**config.mk**
```make
export PLATFORM = ihp-sg13g2
export DESIGN_NAME = div_clk_scheduler
export DESIGN_NICKNAME = d
export VERILOG_FILES = /design/src/rtl/div_clk_scheduler.sv
export SDC_FILE = /design/constraint.sdc
export NUM_CORES = 1
export LEC_CHECK = 0
export BUFFER_PORTS_ARGS = -buffer_cell sg13g2_buf_2
export CORE_MARGIN = 30
export CORE_UTILIZATION = 63
export DETAILED_ROUTE_END_ITERATION = 16
export GPL_TIMING_DRIVEN = 0
export PLACE_DENSITY = 0.92
export SLEW_MARGIN = 20
export SYNTH_ARGS = -nofsm -noshare
export SYNTH_HDL_FRONTEND = slang
export SYNTH_SLANG_ARGS = --single-unit
export TNS_END_PERCENT = 10
```
**constraint.sdc**
```tcl
create_clock -name clk -period 3.5 [get_ports clk]
set_input_delay 0.175 -clock clk [delete_from_list [all_inputs] [get_ports clk]]
set_output_delay 0.175 -clock clk [all_outputs]
set_load 0.05 [all_outputs]
```
**src/rtl/div_clk_scheduler.sv**
```systemverilog
// Programmable clock-enable scheduler: divides clk by a runtime ratio with glitch-free reconfiguration.
// Optional feature: define TICK_COUNT_EN to add the saturating tick_count output.
module div_clk_scheduler #(
  parameter int unsigned WIDTH       = 16,
  parameter int unsigned DEFAULT_DIV = 64
) (
  input  logic             clk,
  input  logic             reset,
  input  logic             enable,
  input  logic             cfg_valid,
  output logic             cfg_ready,
  input  logic [WIDTH-1:0] cfg_div,
  output logic             cfg_err,
  output logic             tick,
  output logic             salida
`ifdef TICK_COUNT_EN
  ,
  output logic [15:0]      tick_count
`endif
);

  typedef enum logic [1:0] {
    IDLE,
    RUN,
    PEND
  } state_t;

  localparam logic [WIDTH-1:0] ONE      = WIDTH'(1);
  localparam logic [WIDTH-1:0] TWO      = WIDTH'(2);
  localparam logic [WIDTH-1:0] DIV_INIT = WIDTH'(DEFAULT_DIV);

  state_t           state_q, state_d;
  logic [WIDTH-1:0] ratio_q, ratio_d;
  logic [WIDTH-1:0] pendDiv_q, pendDiv_d;
  logic [WIDTH-1:0] cnt_q, cnt_d;
  logic             tick_q, tick_d;
  logic             salida_q, salida_d;
  logic             cfgReady_q, cfgReady_d;
  logic             cfgErr_q, cfgErr_d;
  logic             xfer;
  logic             divOk;
  logic             wrap;
  logic             running;

  // Outputs are precomputed from the next count and next ratio so that the
  // registered tick lands exactly in the cycle where cnt == N-1.
  always_comb begin
    state_d   = state_q;
    ratio_d   = ratio_q;
    pendDiv_d = pendDiv_q;
    cnt_d     = cnt_q;
    xfer      = cfg_valid && cfgReady_q;
    divOk     = (cfg_div >= TWO);
    wrap      = (cnt_q == (ratio_q - ONE));
    cfgErr_d  = xfer && !divOk;

    unique case (state_q)
      IDLE: begin
        cnt_d = '0;
        if (xfer && divOk) ratio_d = cfg_div;
        if (enable) state_d = RUN;
      end
      RUN: begin
        if (!enable) begin
          state_d = IDLE;
          cnt_d   = '0;
          if (xfer && divOk) ratio_d = cfg_div;
        end else begin
          cnt_d = wrap ? '0 : (cnt_q + ONE);
          if (xfer && divOk) begin
            if (wrap) begin
              ratio_d = cfg_div;
            end else begin
              pendDiv_d = cfg_div;
              state_d   = PEND;
            end
          end
        end
      end
      PEND: begin
        if (!enable) begin
          state_d = IDLE;
          cnt_d   = '0;
          ratio_d = pendDiv_q;
        end else if (wrap) begin
          state_d = RUN;
          cnt_d   = '0;
          ratio_d = pendDiv_q;
        end else begin
          cnt_d = cnt_q + ONE;
        end
      end
      default: begin
        state_d = IDLE;
        cnt_d   = '0;
      end
    endcase

    running    = (state_d != IDLE);
    tick_d     = running && (cnt_d == (ratio_d - ONE));
    salida_d   = running && (cnt_d >= (ratio_d >> 1));
    cfgReady_d = (state_d != PEND);
  end

  always_ff @(posedge clk) begin
    if (reset) begin
      state_q    <= IDLE;
      ratio_q    <= DIV_INIT;
      pendDiv_q  <= '0;
      cnt_q      <= '0;
      tick_q     <= 1'b0;
      salida_q   <= 1'b0;
      cfgReady_q <= 1'b1;
      cfgErr_q   <= 1'b0;
    end else begin
      state_q    <= state_d;
      ratio_q    <= ratio_d;
      pendDiv_q  <= pendDiv_d;
      cnt_q      <= cnt_d;
      tick_q     <= tick_d;
      salida_q   <= salida_d;
      cfgReady_q <= cfgReady_d;
      cfgErr_q   <= cfgErr_d;
    end
  end

  assign tick      = tick_q;
  assign salida    = salida_q;
  assign cfg_ready = cfgReady_q;
  assign cfg_err   = cfgErr_q;

`ifdef TICK_COUNT_EN
  logic [15:0] tickCount_q;

  // Counts completed periods; cleared whenever the scheduler is idle.
  always_ff @(posedge clk) begin
    if (reset || (state_d == IDLE)) begin
      tickCount_q <= '0;
    end else if (tick_q && (tickCount_q != 16'hFFFF)) begin
      tickCount_q <= tickCount_q + 16'd1;
    end
  end

  assign tick_count = tickCount_q;
`endif

endmodule
```
==> out/qor.log, run 1 <==
INFO  logic_synthesis ys_ff_latch=54
INFO  clock_tree     cts_max_path_buffers=2
INFO  detailed_routing via_per_inst=6.91
INFO  floorplanning  placement_rows=30
INFO  detailed_routing detail_route.wl_per_cell=26.8um
INFO  clock_tree     clock_tree.root_cell=sg13g2_buf_4
INFO  grt            vias_in_the_first_global_route=4811
INFO  logic_synthesis post-synth-top-area-cell=sg13g2_dfrbpq_1
INFO  clock_tree     clock_tree_from_tritoncts=built
INFO  status         outcome=finished clean
INFO  logic_synthesis synthMostInstantiatedCell=sg13g2_nand2_1
INFO  floorplanning  initial_utilization=64.6%
INFO  clock_tree     cts.clk_slew.worst_paths=60ps
INFO  detailed_routing drt_pass1_iterations=4
INFO  clock_tree     clkLatencyLatePin=240ps
INFO  setup_path     worst_ep_arrival_time=3530ps
INFO  logic_synthesis synth_top_area_share=31.2%
INFO  floorplanning  core=13100um^2
INFO  min_path       min_delay_worst_endpoint=cfg_err
INFO  logic_synthesis synth_top_cells_by_count=sg13g2_nand2_1 (83), sg13g2_nor2_1 (62), sg13g2_dfrbpq_1 (54), sg13g2_a21oi_1 (43), sg13g2_buf_1 (43)
INFO  logic_synthesis synth_area=8480um^2
INFO  place          place_area=9250um^2
INFO  floorplanning  die_height=176um
INFO  clock_tree     cts-htree-levels=3
INFO  logic_synthesis top_ff_cell_synth=sg13g2_dfrbpq_1
INFO  setup_path     criticalPathCategory=flop to flop
INFO  final_layout   final_design_area_no_fill=9750um^2
INFO  logic_synthesis synthTopCellsByArea=sg13g2_dfrbpq_1 (31%), sg13g2_nand2_1 (7.1%), sg13g2_mux2_1 (5.8%)
INFO  final_layout   layout-area-overhead-vs-synth=15.0%
INFO  final_layout   fin_nets=798
INFO  logic_synthesis syn-instance-count=639
INFO  detailed_routing ant_nets=0
INFO  run            max_cap_viol_count=0
INFO  sta            drv_fanout=0
INFO  setup_path     critPathLaunchType=flop
INFO  clock_tree     cts-buffers-inserted=9
INFO  sta            final_hold_viol_count=0
INFO  setup_path     worstSetupEndpointType=flop
INFO  place          post-dp-hpwl=15.9mm
INFO  detailed_routing drc_errors=0
INFO  setup_path     rrSetupSlack=80ps
INFO  grt            total_routing_resource_utilization_after_global_routing=8.63%
INFO  place          dpl_worst_slack=-485ps
INFO  setup_path     regToRegStartpoint=ratio_q[0]
INFO  grt            wire_length_of_the_first_global_routing_pass=31.2mm
INFO  floorplanning  design.portCount=24
INFO  sta            fin_crit=3420ps
INFO  min_path       worstHoldStart=cfg_valid
INFO  setup_path     reg2reg_to=tick
INFO  grt            largest_net_degree_at_the_start_of_global_routing=9
INFO  logic_synthesis synth_sequential_area_ratio=31.2%
INFO  min_path       hold_path_depth=3
INFO  sta            finalCritPeriodShare=97.8%
INFO  detailed_routing drt_wirelength=20.9mm
INFO  setup_path     worst-r2r-cell-count=23
INFO  clock_tree     post_cts_hold_buffer_count=0
INFO  grt            grt_remaining_overflow=0
INFO  setup_path     critical_path.max_fanout=8
INFO  power_and_ir_drop vdd.ir_drop.worst=3.88mV
INFO  sta            timing.max_slew.rel_slack=85.1%
INFO  grt            grt_antenna_before_repair=0
INFO  sta            pin_slew_with_the_least_headroom_to_its_limit=374ps
INFO  sta            setup_ws=75.8ps
INFO  sta            maxClockFrequency=0.292GHz
INFO  final_layout   layout-drive-gt1-share=10.5%
INFO  detailed_routing num_vias=5377
INFO  place          port_buffers=21
INFO  floorplanning  dieWidth=176um
INFO  power_and_ir_drop power_leakage=260nW
INFO  sta            timing_max_transition_violations_final=0
INFO  final_layout   antenna_cells=0
INFO  power_and_ir_drop power_density=145nW/um^2
INFO  sta            clock_skew=9.80ps
INFO  floorplanning  tapCellCount=0
INFO  logic_synthesis synth_area_per_cell=13.3um^2
INFO  floorplanning  design.die.area=31000um^2
INFO  min_path       holdCritPathClass=input pin to flop
INFO  sta            timing.final.setup_violations=0
INFO  place          globalplace.congestion=0.507
INFO  logic_synthesis synth_cell_type_count=35
INFO  logic_synthesis synthesis.yosys.warnings=1
INFO  detailed_routing drt_initial_violations=568
INFO  clock_tree     numClockSinks=54
INFO  setup_path     cp_data_required_time=3600ps
## what timing repair did
action | in CTS | in global routing
endpoints found under the setup margin | 2 | 2
gates cloned | 0 | 0
gates resized for setup | 9 | 19
hold endpoints to repair | 0 | 0
pin swaps | 9 | 20
setup buffers | 8 | 19
## stage by stage
| step | TNS (ps) | power, W | hold slack, ps | std cells | util, % |
|---|---|---|---|---|---|
| after floorplan | 0 | 0.00108 | 278 | 692 | - |
| after global placement | 0 | 0.00113 | 287 | 713 | 69.0 |
| after detailed placement | -697 | 0.00115 | 292 | 740 | 70.5 |
| after CTS | 0 | 0.00139 | 101 | 759 | 72.4 |
| after global routing | -17.2 | 0.00146 | 101 | 778 | 74.3 |
| final | 0 | 0.00141 | 111 | 778 | 74.3 |
## critical path: stages (launching register included)
cell,delay [ps]
sg13g2_dfrbpq_1,190
sg13g2_buf_8,80
sg13g2_buf_4,90
sg13g2_or4_1,250
sg13g2_buf_2,110
sg13g2_or3_1,210
sg13g2_nor4_2,160
sg13g2_or4_1,170
sg13g2_o21ai_1,100
sg13g2_buf_4,100
sg13g2_buf_1,100
sg13g2_nor3_2,200
sg13g2_o21ai_1,140
sg13g2_a221oi_1,140
sg13g2_buf_2,140
sg13g2_nand3_1,130
sg13g2_nor3_2,180
sg13g2_buf_8,110
sg13g2_buf_4,110
sg13g2_nand4_1,120
sg13g2_buf_2,120
sg13g2_mux2_1,140
sg13g2_o21ai_1,70
sg13g2_nor4_2,120
## state kept, by name (all words and copies together), names as in the netlist
signal     cells
cnt_q         16
pendDiv_q     16
ratio_q       16
state_q        2
cfg_err        1
cfg_ready      1
salida         1
tick           1
## cells in the final DEF, fill, tap and decap left out, drive strengths merged
cell type,n
or2,13
dfrbpq,54
nor3,29
or3,5
nor2,64
nand4,15
or4,8
tiehi,54
nand3,28
a22oi,11
nand2b,21
and2,13
and4,3
a21oi,45
nor4,25
a221oi,16
and3,8
a21o,8
xor2,17
buf,143
o21ai,36
mux2,27
nand3b,5
nand2,83
inv,18
xnor2,20
nor2b,9
## worst max-delay path by stage
stage                    start    to  slack [ps]  cells after the start
floorplan           ratio_q[7]  tick         610                     18
finish              ratio_q[0]  tick          80                     23
detailed placement  ratio_q[0]  tick        -480                     20
CTS                 ratio_q[0]  tick           3                     25
global route        ratio_q[0]  tick         -20                     23
global placement    ratio_q[4]  tick         100                     17
## metal layers
metal / global-route usage, % / up-vias / routed length, um
Metal2: 21.7 / 2375 / 9210
Metal1: - / 2494 / -
Metal4: 1.61 / 23 / 3150
Metal5: 0.0680 / - / 138
Metal3: 12.4 / 485 / 8360
## where the power goes
group | internal [W] | switching, W | total (W)
clock | 0.0000968 | 0.000136 | 0.000233
combinational | 0.000129 | 0.000192 | 0.000321
sequential | 0.000851 | 0.00000848 | 0.000860
total | 0.00108 | 0.000336 | 0.00141
## cell type report
type	count	area, um^2
clock buffers	9	131
inverters	16	88.9
clock inverters	2	10.9
repair buffers	75	655
fillers	602	3370
plain buffers	59	564
tie cells	54	392
flip-flops and latches	54	2650
multi-input cells	509	5270
## cells by family (layout without fill, tap and decap cells)
| group | after synthesis | in the layout | synth area share [%] |
|---|---|---|---|
| other | 1 | 54 | 0.0856 |
| buffers and inverters | 75 | 161 | 7.49 |
| DFF | 54 | 54 | 31.2 |
| xor gates and xnor gates | 37 | 37 | 6.33 |
| AOI/OAI and AO/OA | 116 | 116 | 14.1 |
| and+or+nand+nor | 329 | 329 | 35.0 |
| muxes | 27 | 27 | 5.78 |
Note: power is estimated with default switching activity, not from simulation.
==> inputs of run 2 (changes only) <==
--- a/config.mk
+++ b/config.mk
@@ -12,4 +12,5 @@
 export GPL_TIMING_DRIVEN = 0
 export PLACE_DENSITY = 0.92
+export REMOVE_ABC_BUFFERS = 1
 export SLEW_MARGIN = 20
 export SYNTH_ARGS = -nofsm -noshare
==> constraint.sdc (replaced) <==
create_clock -name clk -period 3.5 [get_ports clk]
set_input_delay 0.875 -clock clk [delete_from_list [all_inputs] [get_ports clk]]
set_output_delay 0.875 -clock clk [all_outputs]
set_load 0.05 [all_outputs]
==> run 2 against run 1 <==
Sequential cell count is the same. First-iteration DRC count fell by 2.1%. Sequential share of layout area increased by 1.5 points. Highest routed layer unchanged. Setup slack better by 54 ps. Critical path depth decreased by 5. Largest power group unchanged. Count of clock-buffer cells in the layout unchanged. Clock power up 3%. Register-to-register slack improved by 80 ps.
==> out/qor.log, run 2 (synthesized netlist as in run 1, its figures left out) <==
INFO  clock_tree     clock_tree_from_tritoncts=built
INFO  power_and_ir_drop vdd.ir_drop.worst=2.27mV [-41%]
INFO  final_layout   layout_commonest_cell=sg13g2_nand2_1
INFO  status         outcome=finished clean
INFO  final_layout   layout-area-overhead-vs-synth=8.99%
INFO  final_layout   largestRegisters=cnt_q: 16 flops, pendDiv_q: 16 flops, ratio_q: 16 flops
INFO  grt            grt_remaining_overflow=0 [unchanged]
INFO  final_layout   num-fill-cells=622 [+3.3%]
INFO  detailed_routing highest_layer=Metal5
INFO  detailed_routing drc_errors=0 [unchanged]
INFO  final_layout   finalCoreUtilization=70.5% [-3.9 points]
INFO  place          port_buffers=23 [+9.5%]
INFO  power_and_ir_drop power_leakage=286nW [+10%]
INFO  floorplanning  dieWidth=176um [unchanged]
INFO  sta            fin_crit=3370ps [-53.9 ps]
INFO  grt            grt_antenna_before_repair=0 [unchanged]
INFO  final_layout   multi_input_area=5240um^2 [-0.48%]
INFO  place          post-dp-hpwl=15.0mm [-6.0%]
INFO  final_layout   fin_nets=754 [-5.5%]
INFO  sta            maxClockFrequency=0.297GHz [+1.6%]
INFO  detailed_routing drt_initial_violations=556 [-2.1%]
INFO  sta            timing_max_transition_violations_final=0 [unchanged]
INFO  final_layout   antenna_cells=0 [unchanged]
INFO  sta            clock_skew=8.69ps [-1.10 ps]
INFO  detailed_routing via_per_inst=6.99 [+1.1%]
INFO  clock_tree     cts.clk_slew.worst_paths=50ps [about the same]
INFO  detailed_routing wirelength_metal2=9.08mm [-1.5%]
INFO  floorplanning  design.die.area=31000um^2 [unchanged]
INFO  clock_tree     cts-htree-levels=3 [unchanged]
INFO  grt            wire_length_of_the_first_global_routing_pass=30.1mm [-3.7%]
INFO  power_and_ir_drop power_frac_clock=17.2% [+0.7 points]
INFO  setup_path     worst-path-stages=18 [-22%]
INFO  min_path       hold_path_depth=2 [-1]
INFO  floorplanning  initial_utilization=64.6% [unchanged]
INFO  grt            largest_net_degree_at_the_start_of_global_routing=9 [unchanged]
INFO  floorplanning  core=13100um^2 [unchanged]
INFO  power_and_ir_drop internal-power=0.00106W [-2.0%]
INFO  place          dpl.cell_count=697 [-5.8%]
INFO  place          globalplace.congestion=0.490 [-3.4%]
INFO  detailed_routing num_vias=5129 [-4.6%]
INFO  sta            final_hold_viol_count=0 [unchanged]
INFO  setup_path     critical_path.n_buffers_inverters=7 [-2]
INFO  detailed_routing metal3WireLength=7.77mm [-7.0%]
INFO  sta            setup_ws=130ps [+53.9 ps]
INFO  setup_path     worst_path_max_delay_cell=sg13g2_buf_1
INFO  floorplanning  tapCellCount=0 [unchanged]
INFO  power_and_ir_drop pwr-share-seq=62.6% [+1.8 points]
INFO  power_and_ir_drop netSwitchingFraction=23.9% [+0.11 points]
INFO  grt            vias_in_the_first_global_route=4725 [-1.8%]
INFO  setup_path     path_delay_family=buffers and inverters
INFO  place          dpl_worst_slack=-592ps [-108 ps]
INFO  final_layout   finalNonFillerCells=734 [-5.7%]
INFO  setup_path     critPathLaunchType=input pin
INFO  setup_path     criticalPathCategory=input pin to flop
INFO  power_and_ir_drop power_density=150nW/um^2 [+3.6%]
INFO  grt            total_routing_resource_utilization_after_global_routing=8.24% [-0.39 points]
INFO  floorplanning  die_height=176um [unchanged]
INFO  setup_path     worstSetupEndpointType=flop
INFO  setup_path     cp_cell_sequence=buf_2 > buf_1 > buf_1 > inv_1 > buf_1 > nor2_1 > and2_1 > a221oi_1 > nand3_1 > mux2_1 > nand3b_1 > nor3_2 > buf_8 > nand4_1 > buf_2 > mux2_1 > o21ai_1 > nor4_1
INFO  floorplanning  placement_rows=30 [unchanged]
INFO  setup_path     critical-path-top-cell-by-count=sg13g2_buf_1
INFO  run            max_cap_viol_count=0 [unchanged]
INFO  clock_tree     clkLatencyLatePin=240ps [about the same]
INFO  sta            pin_slew_with_the_least_headroom_to_its_limit=539ps [+165 ps]
INFO  floorplanning  design.portCount=24 [unchanged]
INFO  power_and_ir_drop power.net_switching=0.000332W [-1.3%]
INFO  power_and_ir_drop p_comb_share=20.2% [-2.5 points]
INFO  sta            timing.max_slew.rel_slack=78.5% [-6.6 points]
INFO  clock_tree     cts-buffers-inserted=9 [unchanged]
INFO  detailed_routing detail_route.wl_per_cell=26.6um [-0.62%]
INFO  detailed_routing drt_pass1_iterations=5 [+1]
INFO  final_layout   top_library_cells_by_usage_in_the_layout_fill_and_taps_aside=sg13g2_nand2_1 (82), sg13g2_nor2_1 (60), sg13g2_buf_1 (55), sg13g2_tiehi (54), sg13g2_dfrbpq_1 (52)
INFO  sta            drv_fanout=0 [unchanged]
INFO  setup_path     cp_data_required_time=3590ps [about the same]
INFO  final_layout   layout-drive-gt1-share=8.58% [-2.0 points]
INFO  setup_path     worst_ep_arrival_time=3460ps [-70 ps]
INFO  setup_path     worst-r2r-cell-count=20 [-13%]
INFO  sta            finalCritPeriodShare=96.3% [-1.5 points]
INFO  final_layout   total_area_of_sequential_cells=2650um^2 [+0.14%]
INFO  sta            fin_setup_tns=0ps [unchanged]
INFO  sta            timing.final.setup_violations=0 [unchanged]
INFO  clock_tree     cts_max_path_buffers=2 [unchanged]
INFO  detailed_routing drt_wirelength=19.6mm [-6.2%]
INFO  setup_path     critical_path.max_fanout=8 [unchanged]
INFO  clock_tree     clock_tree.root_cell=sg13g2_buf_4
INFO  min_path       holdCritPathClass=flop to flop
INFO  detailed_routing ant_nets=0 [unchanged]
INFO  clock_tree     numClockSinks=54 [unchanged]
INFO  setup_path     highest_cell_delay_on_the_worst_timing_path=220ps [-30 ps]
INFO  detailed_routing detailroute.wirelength.metal4=2.66mm [-15%]
[run 2: changes by cell type in the layout (fill, tap and decap cells not counted), sizes merged]
| cell | before | now |
|---|---|---|
| buf | 143 | 99 |
[run 2: what timing repair did]
item | CTS | global route
gates resized for setup | 5 | 14
setup buffers | 9 | 17
hold buffers | 0 | 0
pin swaps | 10 | 15
setup endpoints to repair | 2 | 2
[run 2: area by class of cell]
cell class              instances  area share, %
clock buffers                   9           1.41
clock inverters                 2          0.118
inverters                      16          0.962
multi-input cells             509           56.7
flip-flops and latches         54           28.7
tie cells                      54           4.24
repair buffers                 90           7.91
[run 2: metal layers]
metal | vias up | track usage [%]
Metal1 | 2403 | -
Metal2 | 2276 | 21.2
Metal3 | 443 | 11.5
Metal4 | 7 | 1.48
Metal5 | - | 0
[run 2: power groups by stage]
stage | combinational (W) | sequential, W | clock [W]
6_report | 0.000280 | 0.000869 | 0.000239
3_5_place_dp | 0.000252 | 0.000880 | 0
5_1_grt | 0.000302 | 0.000869 | 0.000259
3_3_place_gp | 0.000224 | 0.000884 | 0
2_1_floorplan | 0.000173 | 0.000878 | 0
4_1_cts | 0.000259 | 0.000867 | 0.000242
[run 2: through the flow]
| stage | hold slack (ps) | area (um^2) | power (W) |
|---|---|---|---|
| 2_1_floorplan | 271 | 8320 | 0.00105 |
| 3_3_place_gp | 289 | 8530 | 0.00111 |
| 3_5_place_dp | 295 | 8830 | 0.00113 |
| 4_1_cts | 309 | 9060 | 0.00137 |
| 5_1_grt | 332 | 9240 | 0.00143 |
| 6_report | 307 | 9240 | 0.00139 |
[run 2: worst reg2reg max path, stage delays in order, from the launching register on]
cell and delay (ps):
sg13g2_dfrbpq_1 270, sg13g2_nor4_2 230, sg13g2_nand4_1 130, sg13g2_buf_2 120, sg13g2_or2_1 110, sg13g2_a21o_1 110
sg13g2_a21o_1 170, sg13g2_buf_2 150, sg13g2_nor4_2 140, sg13g2_buf_2 160, sg13g2_mux2_1 170, sg13g2_a221oi_1 230
sg13g2_nand4_1 180, sg13g2_buf_2 120, sg13g2_nor3_2 160, sg13g2_buf_8 140, sg13g2_nand4_1 90, sg13g2_buf_2 110
sg13g2_mux2_1 140, sg13g2_o21ai_1 90, sg13g2_nor4_1 170
[run 2: worst paths after layout]
| path | start | endpoint | slack (ps) |
|---|---|---|---|
| worst max-delay path | enable | tick | 130 |
| worst min-delay path | pendDiv_q[15] | pendDiv_q[15] | 310 |
| worst max register to register | ratio_q[2] | tick | 160 |
| worst min register to register | pendDiv_q[15] | pendDiv_q[15] | 310 |
==> inputs of run 3 (changes only) <==
- CORE_UTILIZATION: 63 -> 64
- CTS_BUF_LIST: not set -> sg13g2_buf_8
- PLACE_DENSITY: 0.92 -> 0.93
==> run 3 against run 2 <==
Setup slack improved by 29 ps. Clock power increased by 45%. Wire length down 3.8%. Critical endpoint unchanged. Largest cell class unchanged. Highest routed layer unchanged.
==> out/qor.log, run 3 (synthesized netlist as in run 1, its figures left out) <==
INFO  detailed_routing ant_nets=0 [unchanged]
INFO  sta            setup_ws=159ps [+29.0 ps]
INFO  setup_path     cp_data_required_time=3530ps [-60 ps]
INFO  place          dpl_worst_slack=-579ps [+12.9 ps]
INFO  clock_tree     clock_tree_from_tritoncts=built
INFO  setup_path     criticalPathCategory=flop to flop
INFO  floorplanning  initial_utilization=65.2% [+0.54 points]
INFO  final_layout   largestRegisters=cnt_q: 16 flops, pendDiv_q: 16 flops, ratio_q: 16 flops
INFO  detailed_routing num_vias=5102 [-0.53%]
INFO  floorplanning  design.portCount=24 [unchanged]
INFO  sta            rsz0062_at_grt=no
INFO  final_layout   total_area_of_sequential_cells=2650um^2 [-0.14%]
INFO  grt            vias_in_the_first_global_route=4553 [-3.6%]
INFO  floorplanning  design.die.area=30700um^2 [-1.0%]
INFO  sta            finalCritPeriodShare=95.5% [-0.83 points]
INFO  power_and_ir_drop vdd.ir_drop.worst=2.28mV [+0.56%]
INFO  power_and_ir_drop power_density=161nW/um^2 [+7.1%]
INFO  final_layout   top_library_cells_by_usage_in_the_layout_fill_and_taps_aside=sg13g2_nand2_1 (82), sg13g2_nor2_1 (62), sg13g2_dfrbpq_1 (54), sg13g2_tiehi (54), sg13g2_buf_1 (52)
INFO  sta            maxClockFrequency=0.299GHz [+0.87%]
INFO  final_layout   layout-drive-gt1-share=8.46% [-0.12 points]
INFO  place          port_buffers=23 [unchanged]
INFO  grt            largest_net_degree_at_the_start_of_global_routing=9 [unchanged]
INFO  detailed_routing drt_wirelength=18.8mm [-3.8%]
INFO  setup_path     worst_path_max_delay_cell=sg13g2_dfrbpq_1
INFO  final_layout   num-fill-cells=594 [-4.5%]
INFO  floorplanning  placement_rows=30 [unchanged]
INFO  grt            grt_antenna_before_repair=0 [unchanged]
INFO  floorplanning  core=13000um^2 [-0.83%]
INFO  final_layout   multi_input_area=5240um^2 [about the same]
INFO  run            max_cap_viol_count=0 [unchanged]
INFO  grt            wire_length_of_the_first_global_routing_pass=29.1mm [-3.1%]
INFO  clock_tree     cts_max_path_buffers=2 [unchanged]
INFO  clock_tree     cts-htree-levels=3 [unchanged]
INFO  grt            total_routing_resource_utilization_after_global_routing=7.92% [-0.32 points]
INFO  power_and_ir_drop power_frac_clock=23.1% [+5.9 points]
INFO  status         outcome=finished clean
INFO  clock_tree     clock_tree.root_cell=sg13g2_buf_8
INFO  clock_tree     cts-buffers-inserted=9 [unchanged]
INFO  sta            final_hold_viol_count=0 [unchanged]
INFO  floorplanning  tapCellCount=0 [unchanged]
INFO  sta            timing_max_transition_violations_final=0 [unchanged]
INFO  clock_tree     clkLatencyLatePin=170ps [-70 ps]
INFO  detailed_routing detail_route.wl_per_cell=25.7um [-3.6%]
INFO  sta            fin_crit=3340ps [-29.0 ps]
INFO  power_and_ir_drop power_leakage=282nW [-1.6%]
INFO  final_layout   layout-area-overhead-vs-synth=9.80%
INFO  detailed_routing drc_errors=0 [unchanged]
INFO  final_layout   layout_commonest_cell=sg13g2_nand2_1
INFO  detailed_routing drt_initial_violations=478 [-14%]
INFO  sta            pin_slew_with_the_least_headroom_to_its_limit=557ps [+18.2 ps]
INFO  sta            timing.final.setup_violations=0 [unchanged]
INFO  power_and_ir_drop pwr-share-seq=58.2% [-4.4 points]
INFO  detailed_routing drt_pass1_iterations=5 [unchanged]
INFO  sta            timing.max_slew.rel_slack=77.8% [-0.73 points]
INFO  setup_path     critPathLaunchType=flop
INFO  sta            drv_fanout=0 [unchanged]
INFO  final_layout   fin_nets=753 [-0.13%]
INFO  power_and_ir_drop netSwitchingFraction=22.9% [-1.0 points]
INFO  floorplanning  die_height=175um [-0.52%]
INFO  place          globalplace.congestion=0.493 [+0.76%]
INFO  final_layout   antenna_cells=0 [unchanged]
INFO  power_and_ir_drop design_power_total=0.00150W [+7.9%]
INFO  floorplanning  dieWidth=175um [-0.52%]
INFO  final_layout   finalNonFillerCells=733 [-0.14%]
INFO  detailed_routing via_per_inst=6.96 [-0.39%]
INFO  place          dpl.cell_count=697 [unchanged]
INFO  place          post-dp-hpwl=14.7mm [-2.1%]
INFO  setup_path     cp_cell_sequence=nor4_2 > nand4_1 > buf_2 > or2_1 > a21o_1 > a21o_1 > buf_2 > nor4_2 > buf_2 > mux2_1 > a221oi_1 > nand4_1 > buf_1 > nor3_2 > buf_4 > nand4_1 > mux2_1 > o21ai_1 > nor4_2
INFO  min_path       holdCritPathClass=flop to flop
INFO  sta            worst_hold_slack=305ps [-1.88 ps]
INFO  grt            grt_remaining_overflow=0 [unchanged]
INFO  power_and_ir_drop p_comb_share=18.7% [-1.5 points]
INFO  power_and_ir_drop internal-power=0.00116W [+9.4%]
INFO  setup_path     worst_ep_arrival_time=3370ps [-90 ps]
INFO  clock_tree     numClockSinks=54 [unchanged]
INFO  sta            fin_setup_tns=0ps [unchanged]
INFO  sta            clock_skew=4.36ps [-4.33 ps]
INFO  setup_path     critical_path.max_fanout=8 [unchanged]
INFO  power_and_ir_drop power.net_switching=0.000343W [+3.4%]
INFO  setup_path     highest_cell_delay_on_the_worst_timing_path=250ps [+30 ps]
INFO  setup_path     worstSetupEndpointType=flop
INFO  clock_tree     cts.clk_slew.worst_paths=30ps [-20 ps]
==> run 3: cell count changes in the layout (fill, tap and decap cells not counted), sizes merged <==
cell / previous run / this run
buf: 99 / 98
==> run 3: layer usage <==
layer / vias to the layer above / track usage (%) / wire, um
Metal5: - / 0 / 80
Metal4: 16 / 0.937 / 2170
Metal3: 362 / 11.3 / 7720
Metal2: 2319 / 20.6 / 8850
Metal1: 2405 / - / -
==> run 3: metrics by stage <==
step                utilization (%)  area, um^2
floorplan                         -        8320
finish                         71.6        9310
CTS                            70.3        9150
global route                   71.6        9310
detailed placement             67.8        8830
global placement               65.6        8530
==> run 3: layout make-up <==
class	count	area share, %
clock buffers	9	2.28
clock inverters	2	0.117
inverters	16	0.955
multi-input cells	509	56.3
flip-flops and latches	54	28.4
tie cells	54	4.21
repair buffers	89	7.72
==> run 3: power groups by stage <==
| stage | registers, W | logic (W) | clock network, W |
|---|---|---|---|
| 3_5_place_dp | 0.000879 | 0.000253 | 0 |
| 5_1_grt | 0.000873 | 0.000302 | 0.000366 |
| 3_3_place_gp | 0.000883 | 0.000223 | 0 |
| 4_1_cts | 0.000871 | 0.000261 | 0.000350 |
| 2_1_floorplan | 0.000878 | 0.000173 | 0 |
| 6_report | 0.000872 | 0.000281 | 0.000346 |
==> run 3: final timing paths <==
path | from | end | slack [ps] | cells past startpoint
worst max-delay path | ratio_q[1] | tick | 160 | 19
worst min-delay path | pendDiv_q[12] | pendDiv_q[12] | 300 | 2
worst max register to register | ratio_q[1] | tick | 160 | 19
worst min register to register | pendDiv_q[12] | pendDiv_q[12] | 300 | 2
==> run 3: what timing repair did <==
action	in CTS	in global routing
setup buffers	10	15
resized for setup	5	11
setup endpoints to repair	2	2
hold buffers	0	0
endpoints found under the hold margin	0	0
pin swaps	12	14
==> run 3: critical path, delay by kind of cell, from the launching register on <==
kind	cells	cell delay, ps
AO/OA/AOI/OAI	4	620
buffers and inverters	5	680
flip-flops	1	250
multiplexers	2	370
AND/OR/NAND/NOR	8	1260
